[config.mk]
export PLATFORM = asap7
export DESIGN_NAME = alu_sequencer
export DESIGN_NICKNAME = d
export VERILOG_FILES = /design/src/rtl/alu_seq_pkg.sv /design/src/rtl/alu_seq_regfile.sv /design/src/rtl/alu_sequencer.sv
export SDC_FILE = /design/constraint.sdc
export NUM_CORES = 1
export LEC_CHECK = 0
export BUFFER_PORTS_ARGS = -buffer_cell BUFx2_ASAP7_75t_R
export CORE_MARGIN = 1
export CORE_UTILIZATION = 40
export CORNER = WC
export CTS_BUF_LIST = BUFx2_ASAP7_75t_R
export CTS_CLUSTER_DIAMETER = 25
export DETAILED_ROUTE_END_ITERATION = 6
export GPL_ROUTABILITY_DRIVEN = 0
export PLACE_DENSITY = 0.67
export SYNTH_ARGS = -nofsm -noshare
export SYNTH_HDL_FRONTEND = slang
export SYNTH_SLANG_ARGS = --single-unit
[constraint.sdc]
# times in ps, capacitances in fF
create_clock -name clk -period 480 [get_ports clk]
set_clock_uncertainty 10 [all_clocks]
set_input_delay 48 -clock clk [delete_from_list [all_inputs] [get_ports clk]]
set_output_delay 48 -clock clk [all_outputs]
set_load 10 [all_outputs]
[src/rtl/alu_seq_pkg.sv]
// alu_seq_pkg: shared types for the alu_sequencer slice.
// Command kinds, FSM states and the latched command bundle.
package alu_seq_pkg;

  localparam int KIND_W = 2;
  localparam int OP_W   = 3;

  typedef enum logic [KIND_W-1:0] {
    KIND_EXEC  = 2'd0,
    KIND_LOADI = 2'd1,
    KIND_READ  = 2'd2,
    KIND_NOP   = 2'd3
  } cmd_kind_t;

  typedef enum logic [1:0] {
    ST_IDLE = 2'd0,
    ST_EXEC = 2'd1,
    ST_RESP = 2'd2
  } state_t;

  // Wait counter must hold ALU_LAT itself.
  function automatic int cnt_width(input int lat);
    if (lat < 2) return 1;
    return $clog2(lat + 1);
  endfunction

endpackage

[src/rtl/alu_seq_regfile.sv]
// alu_seq_regfile: operand register file for alu_sequencer.
// Two combinational read ports, one synchronous write port.
module alu_seq_regfile #(
  parameter int N              = 12,
  parameter int width_of_index = 3
) (
  input  logic                      clk,
  input  logic                      rst_n,
  input  logic                      we,
  input  logic [width_of_index-1:0] waddr,
  input  logic [N-1:0]              wdata,
  input  logic [width_of_index-1:0] raddr1,
  input  logic [width_of_index-1:0] raddr2,
  output logic [N-1:0]              rdata1,
  output logic [N-1:0]              rdata2
);

  localparam int DEPTH = 1 << width_of_index;

  logic [N-1:0] mem [DEPTH];

  always_ff @(posedge clk or negedge rst_n) begin
    if (!rst_n) begin
      for (int i = 0; i < DEPTH; i++) begin
        mem[i] <= '0;
      end
    end else if (we) begin
      mem[waddr] <= wdata;
    end
  end

  assign rdata1 = mem[raddr1];
  assign rdata2 = mem[raddr2];

endmodule

[src/rtl/alu_sequencer.sv]
// alu_sequencer: command-driven controller for the shared alu.
// One command in flight; EXEC waits ALU_LAT edges after the ALU samples.
module alu_sequencer
  import alu_seq_pkg::*;
#(
  parameter int N              = 12,
  parameter int width_of_index = 3,
  parameter int ALU_LAT        = 1
) (
  input  logic                      clk,
  input  logic                      rst_n,
  input  logic                      cmd_valid,
  output logic                      cmd_ready,
  input  logic [1:0]                cmd_kind,
  input  logic [2:0]                cmd_op,
  input  logic [width_of_index-1:0] cmd_src1,
  input  logic [width_of_index-1:0] cmd_src2,
  input  logic [width_of_index-1:0] cmd_dst,
  input  logic [N-1:0]              cmd_imm,
  output logic [N-1:0]              alu_in1,
  output logic [N-1:0]              alu_in2,
  output logic [2:0]                alu_op,
  input  logic [N-1:0]              alu_out,
  output logic                      rsp_valid,
  output logic [N-1:0]              rsp_data,
  output logic                      zero_flag,
  output logic                      busy
);

  localparam int            CW     = cnt_width(ALU_LAT);
  localparam logic [CW-1:0] LAT_LD = CW'(ALU_LAT);

  state_t    state;
  state_t    state_nxt;
  cmd_kind_t kind;

  logic accept;
  logic take_exec;
  logic take_loadi;
  logic take_read;
  logic exec_done;

  logic [CW-1:0]             cnt;
  logic [width_of_index-1:0] dst_q;

  logic                      rf_we;
  logic [width_of_index-1:0] rf_waddr;
  logic [N-1:0]              rf_wdata;
  logic [N-1:0]              rf_rd1;
  logic [N-1:0]              rf_rd2;

  assign cmd_ready = (state == ST_IDLE);
  assign busy      = ~cmd_ready;

  assign kind       = cmd_kind_t'(cmd_kind);
  assign accept     = cmd_valid & cmd_ready;
  assign take_exec  = accept & (kind == KIND_EXEC);
  assign take_loadi = accept & (kind == KIND_LOADI);
  assign take_read  = accept & (kind == KIND_READ);
  assign exec_done  = (state == ST_EXEC) & (cnt == '0);

  // LOADI and EXEC write-back never coincide: LOADI only lands in IDLE.
  always_comb begin
    rf_we    = 1'b0;
    rf_waddr = cmd_dst;
    rf_wdata = cmd_imm;
    unique case (1'b1)
      exec_done: begin
        rf_we    = 1'b1;
        rf_waddr = dst_q;
        rf_wdata = alu_out;
      end
      take_loadi: begin
        rf_we = 1'b1;
      end
      default: ;
    endcase
  end

  alu_seq_regfile #(
    .N              (N),
    .width_of_index (width_of_index)
  ) u_rf (
    .clk    (clk),
    .rst_n  (rst_n),
    .we     (rf_we),
    .waddr  (rf_waddr),
    .wdata  (rf_wdata),
    .raddr1 (cmd_src1),
    .raddr2 (cmd_src2),
    .rdata1 (rf_rd1),
    .rdata2 (rf_rd2)
  );

  always_ff @(posedge clk or negedge rst_n) begin
    if (!rst_n) begin
      state <= ST_IDLE;
    end else begin
      state <= state_nxt;
    end
  end

  always_comb begin
    state_nxt = state;
    unique case (1'b1)
      (state == ST_IDLE): begin
        unique case (1'b1)
          take_exec:  state_nxt = ST_EXEC;
          take_loadi: state_nxt = ST_RESP;
          take_read:  state_nxt = ST_RESP;
          default: ;
        endcase
      end
      (state == ST_EXEC): begin
        if (exec_done) begin
          state_nxt = ST_RESP;
        end
      end
      (state == ST_RESP): begin
        state_nxt = ST_IDLE;
      end
      default: state_nxt = ST_IDLE;
    endcase
  end

  // Operands hold outside EXEC so the ALU sees stable inputs.
  always_ff @(posedge clk or negedge rst_n) begin
    if (!rst_n) begin
      alu_in1 <= '0;
      alu_in2 <= '0;
      alu_op  <= '0;
      dst_q   <= '0;
    end else if (take_exec) begin
      alu_in1 <= rf_rd1;
      alu_in2 <= rf_rd2;
      alu_op  <= cmd_op;
      dst_q   <= cmd_dst;
    end
  end

  always_ff @(posedge clk or negedge rst_n) begin
    if (!rst_n) begin
      cnt <= '0;
    end else if (take_exec) begin
      cnt <= LAT_LD;
    end else if ((state == ST_EXEC) && (cnt != '0)) begin
      cnt <= cnt - 1'b1;
    end
  end

  always_ff @(posedge clk or negedge rst_n) begin
    if (!rst_n) begin
      rsp_valid <= 1'b0;
      rsp_data  <= '0;
      zero_flag <= 1'b0;
    end else begin
      rsp_valid <= 1'b0;
      unique case (1'b1)
        exec_done: begin
          rsp_valid <= 1'b1;
          rsp_data  <= alu_out;
          zero_flag <= (alu_out == '0);
        end
        take_loadi: begin
          rsp_valid <= 1'b1;
          rsp_data  <= cmd_imm;
          zero_flag <= (cmd_imm == '0);
        end
        take_read: begin
          rsp_valid <= 1'b1;
          rsp_data  <= rf_rd1;
        end
        default: ;
      endcase
    end
  end

endmodule

==> results of run 1 <==
==> per-layer routing <==
metal | part of all wire, % | routed length (um)
M2 | 38 | 1260
M3 | 48 | 1570
M4 | 12 | 404
M5 | 1.6 | 51
M6 | 0 | 0
M7 | 0 | 0
==> critical path, stage by stage, from the launching register on <==
cell and delay (ps):
DFFASRHQNx1 101, BUFx3 34, INVx2 18, OR4x1 78, OA211x2 90, BUFx6f 50
AND3x1 35, AOI21x1 21
==> cells in the mapped netlist <==
master | count | share of area [%]
BUFx3 | 13 | 0.90
AND4x1 | 18 | 1.4
INVx2 | 1 | 0.046
OR3x1 | 26 | 1.8
BUFx4f | 1 | 0.092
DFFASRHQNx1 | 143 | 43
AOI211x1 | 1 | 0.14
AO221x1 | 12 | 1.4
BUFx12f | 1 | 0.21
NOR2x1 | 52 | 3.6
AND2x2 | 2 | 0.14
AND3x1 | 98 | 6.8
AO32x1 | 1 | 0.092
OA211x2 | 74 | 6.8
OA31x2 | 1 | 0.17
OAI21x1 | 1 | 0.092
OR4x1 | 7 | 0.56
AOI22x1 | 1 | 0.11
TIEHIx1 | 1 | 0.034
BUFx2 | 60 | 3.4
AO31x2 | 3 | 0.55
AOI21x1 | 109 | 10
AO21x1 | 88 | 6.1
AOI221x1 | 1 | 0.16
OR2x2 | 1 | 0.069
OR5x1 | 3 | 0.28
NAND2x1 | 83 | 5.7
OA21x2 | 24 | 1.9
BUFx6f | 6 | 0.69
INVx1 | 105 | 3.6
NAND2x2 | 2 | 0.23
OA33x2 | 1 | 0.11
INVx3 | 1 | 0.057
INVx4 | 1 | 0.069
==> power by group <==
| part | total, mW | switching, mW | internal (mW) | leakage (nW) |
|---|---|---|---|---|
| Clock | 0.144 | 0.103 | 0.0407 | 31.2 |
| Combinational | 0.660 | 0.391 | 0.268 | 955 |
| Sequential | 0.593 | 0.119 | 0.474 | 370 |
| Total | 1.40 | 0.613 | 0.783 | 1360 |
==> timing repair <==
action,CTS,global route
hold buffers,72,6
setup buffers,0,2
endpoints found under the setup margin,2,5
cloned,0,0
endpoints found under the hold margin,81,8
==> area by class of cell <==
| cell class | count | share of cell area, % |
|---|---|---|
| clock buffer | 20 | 0.975 |
| clock inverter | 11 | 0.556 |
| inverter | 108 | 3.23 |
| multi-input combinational | 609 | 41.0 |
| sequential | 143 | 36.3 |
| tap | 130 | 2.54 |
| tie | 143 | 4.18 |
| timing repair buffer | 208 | 11.3 |
==> path summary, 6_finish.rpt <==
| kind | endpoint | slack [ps] | depth (start not counted) |
|---|---|---|---|
| worst max-delay path | u_rf.mem[59]$_DFFE_PN0P_ | 5 | 7 |
| worst min-delay path | rsp_data[2]$_DFFE_PN0P_ | 12 | 4 |
| worst max register to register | u_rf.mem[59]$_DFFE_PN0P_ | 5 | 7 |
| worst min register to register | u_rf.mem[44]$_DFFE_PN0P_ | 72 | 1 |
| max in group asynchronous | u_rf.mem[73]$_DFFE_PN0P_ | 349 | 7 |
| min in group asynchronous | u_rf.mem[89]$_DFFE_PN0P_ | 23 | 6 |
==> flip-flops by register name, indices dropped and copies added, names as in the netlist <==
signal,flops
zero_flag,1
alu_op,3
alu_in1,12
cnt,1
dst_q,3
rsp_data,12
rsp_valid,1
u_rf.mem,96
alu_in2,12
state,2
==> cell families after synthesis <==
group / after synthesis
compound gates: 317
simple gates: 292
buf+inv: 189
flops: 143
other cells: 1
==> through the flow <==
stage,cells,cell area [um^2]
after floorplan,1084,133
after global placement,1261,141
after detailed placement,1261,141
after CTS,1364,149
after global routing,1372,150
final,1372,150
==> impl_results.html, run 1 <==
<table>
<tr><th>Metric</th><th>Value</th></tr>
<tr><th colspan="2">Run status</th></tr>
<tr><td>Status</td><td>finished, final reports clean</td></tr>
<tr><th colspan="2">Routing</th></tr>
<tr><td>Avg WL per Cell</td><td>2.39 um</td></tr>
<tr><td>Number of vias per cell</td><td>7.42</td></tr>
<tr><td>Wire length after detailed routing</td><td>3280 um</td></tr>
<tr><td>Count of vias placed by the detailed router</td><td>10,200</td></tr>
<tr><td>Post-route antenna net violation count</td><td>0</td></tr>
<tr><td>First-iteration detailed-routing DRC count</td><td>240</td></tr>
<tr><td>DRC violations left</td><td>0</td></tr>
<tr><td>First-pass iteration count of the detailed router</td><td>4</td></tr>
<tr><th colspan="2">Layout</th></tr>
<tr><td>Final design utilization</td><td>48.0%</td></tr>
<tr><td>Number of diodes added for antenna fixing</td><td>0</td></tr>
<tr><td>Proportion of layout cells with a drive suffix above 1</td><td>28.3%</td></tr>
<tr><td>Number of nets in the finished design</td><td>1,271</td></tr>
<tr><td>Area occupied by multi-input gates</td><td>61.2 um^2</td></tr>
<tr><td>Most frequent cells in the layout</td><td>194 x BUFx2, 143 x DFFASRHQNx1, 143 x TIEHIx1, 109 x AOI21x1, 105 x INVx1</td></tr>
<tr><td>Synth-to-Final Area Change</td><td>17.7%</td></tr>
<tr><td>Register area</td><td>54.2 um^2</td></tr>
<tr><td>Most common cell after layout, fill and taps aside</td><td>BUFx2</td></tr>
<tr><td>Count of filler cells inserted in the layout</td><td>1,608</td></tr>
<tr><th colspan="2">Clock network</th></tr>
<tr><td>Buffer levels on the longest clock path</td><td>2</td></tr>
<tr><td>Clock tree from TritonCTS</td><td>built</td></tr>
<tr><td>Cell at the root of the clock tree</td><td>BUFx2</td></tr>
<tr><td>Worst-skew pair later-pin latency</td><td>131 ps</td></tr>
<tr><td>Clk pin slew, worst setup/hold paths</td><td>63 ps</td></tr>
<tr><td>TritonCTS Sinks</td><td>143</td></tr>
<tr><td>TritonCTS Buffers</td><td>17</td></tr>
<tr><td>H-tree level count</td><td>4</td></tr>
<tr><th colspan="2">Hold path</th></tr>
<tr><td>Path class of the lowest-slack min-delay path</td><td>primary input to flip-flop</td></tr>
<tr><td>Startpoint of the worst hold path</td><td>cmd_valid</td></tr>
<tr><th colspan="2">Floorplanning</th></tr>
<tr><td># IOs</td><td>84</td></tr>
<tr><td>Std-Cell Core Area</td><td>312 um^2</td></tr>
<tr><td>Floorplan row count</td><td>65</td></tr>
<tr><td>Die area</td><td>393 um^2</td></tr>
<tr><td>Die Y-Extent</td><td>19.8 um</td></tr>
<tr><td>Initial Util</td><td>40.7%</td></tr>
<tr><td>Die outline width</td><td>19.8 um</td></tr>
<tr><th colspan="2">Logic synthesis</th></tr>
<tr><td>Post-synthesis compound-gate area fraction</td><td>27.6%</td></tr>
<tr><td>Post-synthesis register bit count</td><td>143</td></tr>
<tr><td>Sequential cell area fraction in the yosys report</td><td>42.7%</td></tr>
<tr><td>Combinational family with the most area after synthesis</td><td>compound AO/OA/AOI/OAI gates</td></tr>
<tr><td>Arithmetic-cell share of the synthesized area counting full adders, half adders and majority gates</td><td>0%</td></tr>
<tr><td>Cells after Synth</td><td>942</td></tr>
<tr><td>Average cell area after synthesis</td><td>0.135 um^2</td></tr>
<tr><td>Post-synthesis xor/xnor area fraction</td><td>0%</td></tr>
<tr><td>Fraction of the mapped netlist area in simple logic gates</td><td>20.6%</td></tr>
<tr><td>Post-synthesis instance area</td><td>127 um^2</td></tr>
<tr><td>Number of warnings printed during yosys synthesis</td><td>1</td></tr>
<tr><td>Number of different library cells in the post-synthesis netlist</td><td>34</td></tr>
<tr><th colspan="2">Power</th></tr>
<tr><td>Power after layout</td><td>1.40 mW</td></tr>
<tr><td>Maximum VDD drop</td><td>2130 uV</td></tr>
<tr><td>Cell Pwr Density</td><td>9350 nW/um^2</td></tr>
<tr><td>Static leakage power</td><td>1360 nW</td></tr>
<tr><th colspan="2">STA</th></tr>
<tr><td>Fmax achieved</td><td>2100 MHz</td></tr>
<tr><td>Final critical path time including I/O delays and setup</td><td>475 ps</td></tr>
<tr><td>Setup repair after global routing missed its margin</td><td>true</td></tr>
<tr><td>Hold Worst Slack</td><td>12.0 ps</td></tr>
<tr><td>Period Utilization, post-route</td><td>99.0%</td></tr>
<tr><td>Actual transition at the worst max-transition pin</td><td>170 ps</td></tr>
<tr><td>Least setup slack across all paths after layout</td><td>4.74 ps</td></tr>
<tr><td>Max Slew Vio Count</td><td>0</td></tr>
<tr><td>Headroom to the max-slew limit</td><td>46.8%</td></tr>
<tr><td>Final-report hold violation count</td><td>0</td></tr>
<tr><td>Final setup TNS</td><td>0 ps</td></tr>
<tr><td>Final setup fails</td><td>0</td></tr>
<tr><th colspan="2">Place</th></tr>
<tr><td>Number of buffer cells added on primary ports</td><td>83</td></tr>
<tr><td>DP Wirelength</td><td>2290 um</td></tr>
<tr><td>Minimum setup slack after placement</td><td>25.5 ps</td></tr>
<tr><th colspan="2">Global route</th></tr>
<tr><td>M2 demand-to-capacity share in global routing</td><td>25.8%</td></tr>
<tr><td>M4 track utilization from global routing</td><td>2.84%</td></tr>
<tr><td>Maximum number of pins on one net before global-route repair</td><td>52</td></tr>
<tr><td>GR Overflow Total</td><td>0</td></tr>
<tr><td>Via count of the first global-routing pass</td><td>8,798</td></tr>
<tr><td>Busiest layer in global routing</td><td>M2</td></tr>
<tr><td>Grt M3 use</td><td>19.6%</td></tr>
<tr><td>Global-route total usage across every layer</td><td>10.2%</td></tr>
<tr><td>First-pass GRT wire length</td><td>4980 um</td></tr>
<tr><th colspan="2">Worst setup path</th></tr>
<tr><td>Critical Path Fanout Max</td><td>18</td></tr>
<tr><td>Critical path type</td><td>flip-flop to flip-flop</td></tr>
<tr><td>Data required time of the worst path</td><td>570 ps</td></tr>
<tr><td>Arrival time at the worst endpoint</td><td>565 ps</td></tr>
<tr><td>Reg-to-reg critical path startpoint</td><td>state[1]$_DFFE_PN0P_</td></tr>
<tr><td>Setup crit start kind</td><td>flip-flop</td></tr>
<tr><td>Critical Path Start</td><td>state[1]$_DFFE_PN0P_</td></tr>
<tr><td>Type of element capturing the critical path</td><td>flip-flop</td></tr>
<tr><th colspan="2">Job</th></tr>
<tr><td>Max-capacitance violation count</td><td>0</td></tr>
</table>
Power figures use the tool's default switching activity.
==> run 2, diff against run 1 <==
ABC_AREA = 1   (was unset)
==> run 2 against run 1 <==
Against the previous run:
- first-iteration DRC count is 23% lower
- synthesized cell count is 13% higher
- clock power is 4% higher
- via count is 7.3% higher
- clock-buffer cell count is 2 lower
- total power is 4.1% higher
- final cell count is 12% higher
- die area is 9.8% higher
- sequential share of layout area is 3.6 points lower
- combinational power is 20% higher
- wire length is 12% higher
- critical endpoint is now u_rf.mem[19]$_DFFE_PN0P_
- highest routed layer unchanged
==> impl_results.html, run 2 <==
<table>
<tr><th>Metric</th><th>Value</th></tr>
<tr><th colspan="2">Floorplanning</th></tr>
<tr><td>Die area</td><td>431 um^2 (+9.8%)</td></tr>
<tr><td>Floorplan row count</td><td>69 (+6.2%)</td></tr>
<tr><td>Std-Cell Core Area</td><td>349 um^2 (+12%)</td></tr>
<tr><td>Die Y-Extent</td><td>20.8 um (+4.8%)</td></tr>
<tr><td>Initial Util</td><td>40.4% (-0.37 points)</td></tr>
<tr><td># IOs</td><td>84 (unchanged)</td></tr>
<tr><td>Die outline width</td><td>20.8 um (+4.8%)</td></tr>
<tr><th colspan="2">Worst setup path</th></tr>
<tr><td>Arrival time at the worst endpoint</td><td>589 ps (+24 ps)</td></tr>
<tr><td>Critical Path Fanout Max</td><td>6 (-12)</td></tr>
<tr><td>Type of element capturing the critical path</td><td>flip-flop</td></tr>
<tr><td>Data required time of the worst path</td><td>595 ps (+26 ps)</td></tr>
<tr><td>Critical path type</td><td>flip-flop to flip-flop</td></tr>
<tr><td>Setup crit start kind</td><td>flip-flop</td></tr>
<tr><th colspan="2">Power</th></tr>
<tr><td>Cell Pwr Density</td><td>8760 nW/um^2 (-6.3%)</td></tr>
<tr><td>Switching power</td><td>0.708 mW (+16%)</td></tr>
<tr><td>Clock network fraction of total power</td><td>10.3% (about the same)</td></tr>
<tr><td>Static leakage power</td><td>1550 nW (+14%)</td></tr>
<tr><td>Share of power burned in combinational logic</td><td>54.3% (+7.1 points)</td></tr>
<tr><td>Internal Pwr Total</td><td>0.745 mW (-4.9%)</td></tr>
<tr><td>Switching share of power</td><td>48.7% (+4.8 points)</td></tr>
<tr><td>Maximum VDD drop</td><td>2460 uV (+16%)</td></tr>
<tr><td>Power after layout</td><td>1.45 mW (+4.1%)</td></tr>
<tr><td>Reg power frac</td><td>35.4% (-7.1 points)</td></tr>
<tr><th colspan="2">Routing</th></tr>
<tr><td>Number of vias per cell</td><td>7.14 (-3.8%)</td></tr>
<tr><td>First-pass iteration count of the detailed router</td><td>4 (unchanged)</td></tr>
<tr><td>Avg WL per Cell</td><td>2.41 um (+0.75%)</td></tr>
<tr><td>Count of vias placed by the detailed router</td><td>10,900 (+7.3%)</td></tr>
<tr><td>Wire length after detailed routing</td><td>3680 um (+12%)</td></tr>
<tr><td>First-iteration detailed-routing DRC count</td><td>184 (-23%)</td></tr>
<tr><td>Post-route antenna net violation count</td><td>0 (unchanged)</td></tr>
<tr><td>DRC violations left</td><td>0 (unchanged)</td></tr>
<tr><th colspan="2">Layout</th></tr>
<tr><td>Largest register FFs</td><td>96 (unchanged)</td></tr>
<tr><td>Most common cell after layout, fill and taps aside</td><td>OAI21x1</td></tr>
<tr><td>Register area</td><td>54.2 um^2 (unchanged)</td></tr>
<tr><td>Synth-to-Final Area Change</td><td>17.9%</td></tr>
<tr><td>Proportion of layout cells with a drive suffix above 1</td><td>27.6% (-0.67 points)</td></tr>
<tr><td>Final design utilization</td><td>47.6% (-0.38 points)</td></tr>
<tr><td>Count of filler cells inserted in the layout</td><td>1,826 (+14%)</td></tr>
<tr><td>Number of nets in the finished design</td><td>1,420 (+12%)</td></tr>
<tr><td>Most frequent cells in the layout</td><td>300 x OAI21x1, 207 x BUFx2, 167 x INVx1, 143 x DFFASRHQNx1, 143 x TIEHIx1</td></tr>
<tr><td>Register name with the most flops</td><td>u_rf.mem</td></tr>
<tr><td>Area occupied by multi-input gates</td><td>72.0 um^2 (+18%)</td></tr>
<tr><td>Number of diodes added for antenna fixing</td><td>0 (unchanged)</td></tr>
<tr><td>Final non-filler cell area</td><td>166 um^2 (+11%)</td></tr>
<tr><th colspan="2">Clock network</th></tr>
<tr><td>Clock tree from TritonCTS</td><td>built</td></tr>
<tr><td>Buffer levels on the longest clock path</td><td>2 (unchanged)</td></tr>
<tr><td>TritonCTS Buffers</td><td>17 (unchanged)</td></tr>
<tr><td>Cell at the root of the clock tree</td><td>BUFx2</td></tr>
<tr><td>Clk pin slew, worst setup/hold paths</td><td>64 ps (about the same)</td></tr>
<tr><td>H-tree level count</td><td>4 (unchanged)</td></tr>
<tr><td>TritonCTS Sinks</td><td>143 (unchanged)</td></tr>
<tr><td>Worst-skew pair later-pin latency</td><td>136 ps (+5 ps)</td></tr>
<tr><th colspan="2">Global route</th></tr>
<tr><td>Maximum number of pins on one net before global-route repair</td><td>61 (+17%)</td></tr>
<tr><td>Via count of the first global-routing pass</td><td>9,850 (+12%)</td></tr>
<tr><td>First-pass GRT wire length</td><td>5510 um (+11%)</td></tr>
<tr><td>GR Overflow Total</td><td>0 (unchanged)</td></tr>
<tr><td>Global-route total usage across every layer</td><td>10.4% (+0.20 points)</td></tr>
<tr><th colspan="2">STA</th></tr>
<tr><td>Final critical path time including I/O delays and setup</td><td>474 ps (-1.56 ps)</td></tr>
<tr><td>Hold Worst Slack</td><td>11.7 ps (-0.310 ps)</td></tr>
<tr><td>Least setup slack across all paths after layout</td><td>6.29 ps (+1.56 ps)</td></tr>
<tr><td>Period Utilization, post-route</td><td>98.7% (-0.32 points)</td></tr>
<tr><td>Fmax achieved</td><td>2110 MHz (+0.33%)</td></tr>
<tr><td>Headroom to the max-slew limit</td><td>32.4% (-14 points)</td></tr>
<tr><td>Final-report hold violation count</td><td>0 (unchanged)</td></tr>
<tr><td>Max Slew Vio Count</td><td>0 (unchanged)</td></tr>
<tr><td>Setup repair after global routing missed its margin</td><td>true</td></tr>
<tr><td>Actual transition at the worst max-transition pin</td><td>216 ps (+46.1 ps)</td></tr>
<tr><td>Final setup fails</td><td>0 (unchanged)</td></tr>
<tr><th colspan="2">Logic synthesis</th></tr>
<tr><td>Sequential cell area fraction in the yosys report</td><td>38.5% (-4.2 points)</td></tr>
<tr><td>Post-synthesis register bit count</td><td>143 (unchanged)</td></tr>
<tr><td>Synth top area cells</td><td>DFFASRHQNx1 38%, OAI21x1 25%, OA21x2 5.5%</td></tr>
<tr><td>Number of warnings printed during yosys synthesis</td><td>1 (unchanged)</td></tr>
<tr><td>Number of different library cells in the post-synthesis netlist</td><td>26 (-24%)</td></tr>
<tr><td>Most common cell in the synthesized netlist</td><td>OAI21x1</td></tr>
<tr><td>Top flip-flop cell by instance count after synthesis</td><td>DFFASRHQNx1</td></tr>
<tr><td>Share of synthesized flip-flops with an asynchronous set or reset</td><td>100% (unchanged)</td></tr>
<tr><td>Cells after Synth</td><td>1,066 (+13%)</td></tr>
<tr><td>Average cell area after synthesis</td><td>0.132 um^2 (-2.0%)</td></tr>
<tr><td>Top post-synthesis cells by count</td><td>300 x OAI21x1, 170 x INVx1, 143 x DFFASRHQNx1</td></tr>
<tr><td>Share of the synthesized area in the top cell type</td><td>38.5% (-4.2 points)</td></tr>
<tr><td>Post-synthesis instance area</td><td>141 um^2 (+11%)</td></tr>
<tr><td>Cell type with the highest aggregate area in the netlist</td><td>DFFASRHQNx1</td></tr>
<tr><th colspan="2">Hold path</th></tr>
<tr><td>Path class of the lowest-slack min-delay path</td><td>primary input to asynchronous set/reset pin</td></tr>
<tr><th colspan="2">Place</th></tr>
<tr><td>DP Wirelength</td><td>2490 um (+8.9%)</td></tr>
<tr><td>Post-Place Cell Area</td><td>155 um^2 (+9.6%)</td></tr>
<tr><td>Minimum setup slack after placement</td><td>3.16 ps (-22.4 ps)</td></tr>
<tr><td>Number of buffer cells added on primary ports</td><td>83 (unchanged)</td></tr>
<tr><th colspan="2">Run status</th></tr>
<tr><td>Status</td><td>finished, final reports clean</td></tr>
<tr><th colspan="2">Job</th></tr>
<tr><td>Max-capacitance violation count</td><td>0 (unchanged)</td></tr>
</table>
-- run 2: logic make-up (layout without fill, tap and decap cells) --
family,after synthesis,in the layout,share of synthesized area (%)
AOI/OAI and AO/OA,494,494,38.7
buffers and inverters,262,442,10.9
DFF,143,143,38.5
other,1,143,0.0310
and+or+nand+nor,166,170,11.9
-- run 2: worst paths after layout --
kind	start	endpoint	slack, ps	cells past startpoint
max in group asynchronous	rst_n	u_rf.mem[78]$_DFFE_PN0P_	294	7
setup reg to reg	state[0]$_DFFE_PN0P_	u_rf.mem[19]$_DFFE_PN0P_	6	8
hold / removal	rst_n	u_rf.mem[17]$_DFFE_PN0P_	12	6
hold reg to reg	alu_in1[1]$_DFFE_PN0P_	alu_in1[1]$_DFFE_PN0P_	70	1
setup / recovery	state[0]$_DFFE_PN0P_	u_rf.mem[19]$_DFFE_PN0P_	6	8
min in group clk	alu_out[5]	rsp_data[5]$_DFFE_PN0P_	13	6
-- run 2: what timing repair did --
action / in CTS / in global routing
cloned: 1 / 3
setup buffers: 2 / 9
hold endpoints to repair: 177 / 7
pin swaps: 1 / 4
hold buffers: 82 / 7
setup endpoints to repair: 53 / 83
-- run 2: power by group through the flow --
stage / clock network [mW] / logic, mW / registers [mW]
5_1_grt: 0.160 / 0.827 / 0.523
3_5_place_dp: 0 / 0.763 / 0.525
4_1_cts: 0.150 / 0.777 / 0.516
3_3_place_gp: 0 / 0.757 / 0.523
2_1_floorplan: 0 / 0.656 / 0.514
6_report: 0.150 / 0.789 / 0.515
-- run 2: critical path, stage by stage, from the launching register on --
cell and delay (ps):
DFFASRHQNx1 110, BUFx2 50, NOR2x2 35, NAND3x1 22
NAND2x1 52, NOR2x1 74, NAND2x2 37, BUFx3 50
OAI21x1 20
-- run 2: metrics by stage --
step                      cells  setup TNS [ps]
after floorplan            1208               0
after global placement     1394               0
after detailed placement   1394               0
after CTS                  1511               0
after global routing       1530           -46.6
final                      1530               0
-- run 2: layout make-up --
cell class	instances	area share [%]
clock buffer	18	0.790
clock inverter	14	0.694
inverter	176	4.76
multi-input combinational	664	43.4
sequential	143	32.6
tap	138	2.42
tie	143	3.77
timing repair buffer	234	11.6
-- run 2: per-layer routing --
layer  track usage [%]  part of all wire (%)  vias to the layer above  wire length, um
M7                   0                     0                        -                0
M6                   0                     0                        0                0
M5                2.61                   2.6                        0               97
M4                2.09                    11                       88              416
M3                22.6                    53                      779             1940
M2                22.9                    33                     6095             1230
M1                   -                     -                     3964                -
==> run 3, diff against run 2 <==
CORE_MARGIN = 2   (was 1)
CORE_UTILIZATION = 45   (was 40)
PLACE_DENSITY = 0.73   (was 0.67)
==> run 3 against run 2 <==
Against the previous run:
- die area increased by 9.1%
- total power decreased by 0.91%
- fmax increased by 2.3%
- final cell count fell by 2.3%
- largest power group unchanged
- clock power shrank 5%
- wire length down 1.7%
- sequential power is essentially flat
- critical path depth unchanged
- flip-flop and latch count unchanged
- first-iteration DRC count decreased by 9.8%
- hold slack got worse by 4.5 ps
- core utilization rose by 6.3 points
==> impl_results.html, run 3 (synthesis gave the netlist of run 2 again) <==
<table>
<tr><th>Metric</th><th>Value</th></tr>
<tr><th colspan="2">Worst setup path</th></tr>
<tr><td>Number of cells traversed by the worst register-to-register path</td><td>8 (unchanged)</td></tr>
<tr><td>Worst path max stage delay</td><td>119 ps (+9 ps)</td></tr>
<tr><td>Type of element capturing the critical path</td><td>flip-flop</td></tr>
<tr><td>Slowest cell on crit path</td><td>DFFASRHQNx1</td></tr>
<tr><td>Library cell appearing most often on the critical path</td><td>OAI21x1</td></tr>
<tr><td>Setup crit start kind</td><td>flip-flop</td></tr>
<tr><td>Arrival time at the worst endpoint</td><td>549 ps (-40 ps)</td></tr>
<tr><td>Minimum setup slack among reg-to-reg paths</td><td>17 ps (+11 ps)</td></tr>
<tr><td>Data required time of the worst path</td><td>566 ps (-29 ps)</td></tr>
<tr><td>Critical Path Fanout Max</td><td>11 (+5)</td></tr>
<tr><td>Cells traversed along the worst timing path</td><td>BUFx3 -&gt; NAND3x2 -&gt; OAI21x1 -&gt; OAI21x1 -&gt; BUFx3 -&gt; BUFx3 -&gt; OAI21x1 -&gt; OAI21x1</td></tr>
<tr><td>Reg-to-reg critical path startpoint</td><td>cnt$_DFFE_PN0P_</td></tr>
<tr><td>Critical R2R Capture</td><td>u_rf.mem[68]$_DFFE_PN0P_</td></tr>
<tr><td>Critical path type</td><td>flip-flop to flip-flop</td></tr>
<tr><th colspan="2">Layout</th></tr>
<tr><td>Cell Count, Final, Fillers Out</td><td>1,495 (-2.3%)</td></tr>
<tr><td>Most frequent cells in the layout</td><td>300 x OAI21x1, 185 x BUFx2, 168 x INVx1, 143 x DFFASRHQNx1, 143 x TIEHIx1</td></tr>
<tr><td>Register area</td><td>54.2 um^2 (unchanged)</td></tr>
<tr><td>Count of filler cells inserted in the layout</td><td>1,575 (-14%)</td></tr>
<tr><td>Synth-to-Final Area Change</td><td>16.3%</td></tr>
<tr><td>Number of diodes added for antenna fixing</td><td>0 (unchanged)</td></tr>
<tr><td>Proportion of layout cells with a drive suffix above 1</td><td>26.3% (-1.3 points)</td></tr>
<tr><td>Number of nets in the finished design</td><td>1,396 (-1.7%)</td></tr>
<tr><td>Area occupied by multi-input gates</td><td>71.8 um^2 (-0.32%)</td></tr>
<tr><td>Register name with the most flops</td><td>u_rf.mem</td></tr>
<tr><td>Most common cell after layout, fill and taps aside</td><td>OAI21x1</td></tr>
<tr><td>Largest register FFs</td><td>96 (unchanged)</td></tr>
<tr><th colspan="2">Floorplanning</th></tr>
<tr><td>Die area</td><td>471 um^2 (+9.1%)</td></tr>
<tr><td># IOs</td><td>84 (unchanged)</td></tr>
<tr><td>Die outline width</td><td>21.7 um (+4.5%)</td></tr>
<tr><td>Floorplan row count</td><td>64 (-7.2%)</td></tr>
<tr><td>Die Y-Extent</td><td>21.7 um (+4.5%)</td></tr>
<tr><td>Std-Cell Core Area</td><td>304 um^2 (-13%)</td></tr>
<tr><td>Initial Util</td><td>46.3% (+6.0 points)</td></tr>
<tr><th colspan="2">Routing</th></tr>
<tr><td>Count of vias placed by the detailed router</td><td>10,700 (-2.2%)</td></tr>
<tr><td>Number of vias per cell</td><td>7.15 (+0.10%)</td></tr>
<tr><td>First-pass iteration count of the detailed router</td><td>4 (unchanged)</td></tr>
<tr><td>Wire length after detailed routing</td><td>3620 um (-1.7%)</td></tr>
<tr><td>First-iteration detailed-routing DRC count</td><td>166 (-9.8%)</td></tr>
<tr><td>Post-route antenna net violation count</td><td>0 (unchanged)</td></tr>
<tr><td>DRC violations left</td><td>0 (unchanged)</td></tr>
<tr><td>Avg WL per Cell</td><td>2.42 um (+0.56%)</td></tr>
<tr><th colspan="2">Clock network</th></tr>
<tr><td>Buffer levels on the longest clock path</td><td>2 (unchanged)</td></tr>
<tr><td>H-tree level count</td><td>4 (unchanged)</td></tr>
<tr><td>TritonCTS Buffers</td><td>17 (unchanged)</td></tr>
<tr><td>Clk pin slew, worst setup/hold paths</td><td>62 ps (-2 ps)</td></tr>
<tr><td>TritonCTS Sinks</td><td>143 (unchanged)</td></tr>
<tr><td>Worst-skew pair later-pin latency</td><td>133 ps (-3 ps)</td></tr>
<tr><td>Cell at the root of the clock tree</td><td>BUFx2</td></tr>
<tr><td>Clock tree from TritonCTS</td><td>built</td></tr>
<tr><th colspan="2">Hold path</th></tr>
<tr><td>Path class of the lowest-slack min-delay path</td><td>primary input to flip-flop</td></tr>
<tr><td>Destination of the worst hold path</td><td>rsp_data[11]$_DFFE_PN0P_</td></tr>
<tr><td>Startpoint of the worst hold path</td><td>cmd_valid</td></tr>
<tr><td>Cell count of the worst hold path</td><td>7</td></tr>
<tr><th colspan="2">STA</th></tr>
<tr><td>Actual transition at the worst max-transition pin</td><td>275 ps (+58.3 ps)</td></tr>
<tr><td>Final setup fails</td><td>0 (unchanged)</td></tr>
<tr><td>Headroom to the max-slew limit</td><td>14.2% (-18 points)</td></tr>
<tr><td>Period Utilization, post-route</td><td>96.4% (-2.3 points)</td></tr>
<tr><td>Least setup slack across all paths after layout</td><td>17.1 ps (+10.8 ps)</td></tr>
<tr><td>Hold Worst Slack</td><td>7.21 ps (-4.50 ps)</td></tr>
<tr><td>Fmax achieved</td><td>2160 MHz (+2.3%)</td></tr>
<tr><td>Final critical path time including I/O delays and setup</td><td>463 ps (-10.8 ps)</td></tr>
<tr><td>Max Slew Vio Count</td><td>0 (unchanged)</td></tr>
<tr><td>Setup repair after global routing missed its margin</td><td>false</td></tr>
<tr><td>Final-report hold violation count</td><td>0 (unchanged)</td></tr>
<tr><th colspan="2">Global route</th></tr>
<tr><td>Maximum number of pins on one net before global-route repair</td><td>65 (+6.6%)</td></tr>
<tr><td>Grt M3 use</td><td>19.3% (-3.3 points)</td></tr>
<tr><td>M2 demand-to-capacity share in global routing</td><td>19.7% (-3.2 points)</td></tr>
<tr><td>GR Overflow Total</td><td>0 (unchanged)</td></tr>
<tr><td>Via count of the first global-routing pass</td><td>9,625 (-2.3%)</td></tr>
<tr><td>Global-route total usage across every layer</td><td>9.08% (-1.3 points)</td></tr>
<tr><td>M4 track utilization from global routing</td><td>2.60% (+0.50 points)</td></tr>
<tr><td>First-pass GRT wire length</td><td>5410 um (-1.8%)</td></tr>
<tr><td>Busiest layer in global routing</td><td>M2</td></tr>
<tr><th colspan="2">Power</th></tr>
<tr><td>Static leakage power</td><td>1530 nW (-1.5%)</td></tr>
<tr><td>Maximum VDD drop</td><td>2250 uV (-8.5%)</td></tr>
<tr><td>Cell Pwr Density</td><td>8790 nW/um^2 (+0.39%)</td></tr>
<tr><th colspan="2">Job</th></tr>
<tr><td>Max-capacitance violation count</td><td>0 (unchanged)</td></tr>
<tr><th colspan="2">Place</th></tr>
<tr><td>DP Wirelength</td><td>2460 um (-1.5%)</td></tr>
<tr><td>Number of buffer cells added on primary ports</td><td>83 (unchanged)</td></tr>
<tr><td>Minimum setup slack after placement</td><td>-9.40 ps (-12.6 ps)</td></tr>
<tr><td>Placed Instances</td><td>1,368 (-1.9%)</td></tr>
<tr><th colspan="2">Run status</th></tr>
<tr><td>Status</td><td>finished, final reports clean</td></tr>
</table>
run 3: final cells by class:
class / instances / share of cell area (%)
Multi-Input combinational cell: 662 / 43.8
Sequential cell: 143 / 33.1
Timing Repair Buffer: 212 / 10.9
Inverter: 176 / 4.79
Tie cell: 143 / 3.82
Tap cell: 128 / 2.28
Clock buffer: 19 / 0.845
Clock inverter: 12 / 0.543
run 3: critical path, delay by kind of cell, from the launching register on:
| kind | cells | cell delay (ps) |
|---|---|---|
| flip-flops | 1 | 119 |
| AND/OR/NAND/NOR | 1 | 39 |
| AO/OA/AOI/OAI | 4 | 103 |
| buffers and inverters | 3 | 148 |
run 3: repair_timing:
action,4_1_cts,5_1_grt
cloned,0,2
endpoints found under the hold margin,130,9
hold buffers,72,5
pin swaps,0,7
endpoints found under the setup margin,86,79
setup buffers,2,15
run 3: per-stage QoR:
step / TNS [ps] / cell area, um^2 / utilization, % / power, mW
2_1_floorplan: 0 / 147 / - / 1.17
3_3_place_gp: -10.3 / 153 / 50.4 / 1.28
3_5_place_dp: -137 / 153 / 50.4 / 1.29
4_1_cts: 0 / 161 / 53.0 / 1.43
5_1_grt: 0 / 164 / 53.9 / 1.50
6_report: 0 / 164 / 53.9 / 1.44
run 3: where the power goes:
group	leakage (nW)	switching, mW	internal, mW
logic	1180	0.524	0.258
registers	314	0.0743	0.442
clock network	31.0	0.103	0.0395
total	1530	0.701	0.739
run 3: worst max-delay path by stage:
| stage | start | to | slack, ps | depth (start not counted) |
|---|---|---|---|---|
| after floorplan | state[0]$_DFFE_PN0P_ | u_rf.mem[13]$_DFFE_PN0P_ | 25 | 9 |
| after global placement | state[1]$_DFFE_PN0P_ | u_rf.mem[15]$_DFFE_PN0P_ | -2 | 7 |
| after detailed placement | state[1]$_DFFE_PN0P_ | u_rf.mem[18]$_DFFE_PN0P_ | -9 | 7 |
| after CTS | state[1]$_DFFE_PN0P_ | u_rf.mem[18]$_DFFE_PN0P_ | 6 | 8 |
| after global routing | cnt$_DFFE_PN0P_ | u_rf.mem[68]$_DFFE_PN0P_ | 0.7 | 8 |
| final | cnt$_DFFE_PN0P_ | u_rf.mem[68]$_DFFE_PN0P_ | 17 | 8 |
run 3: per-layer routing:
layer  vias up  routed length, um
M7           -                  8
M4         103                489
M1        3914                  -
M2        5873               1150
M3         793               1870
M6           2                  0
M5           2                103
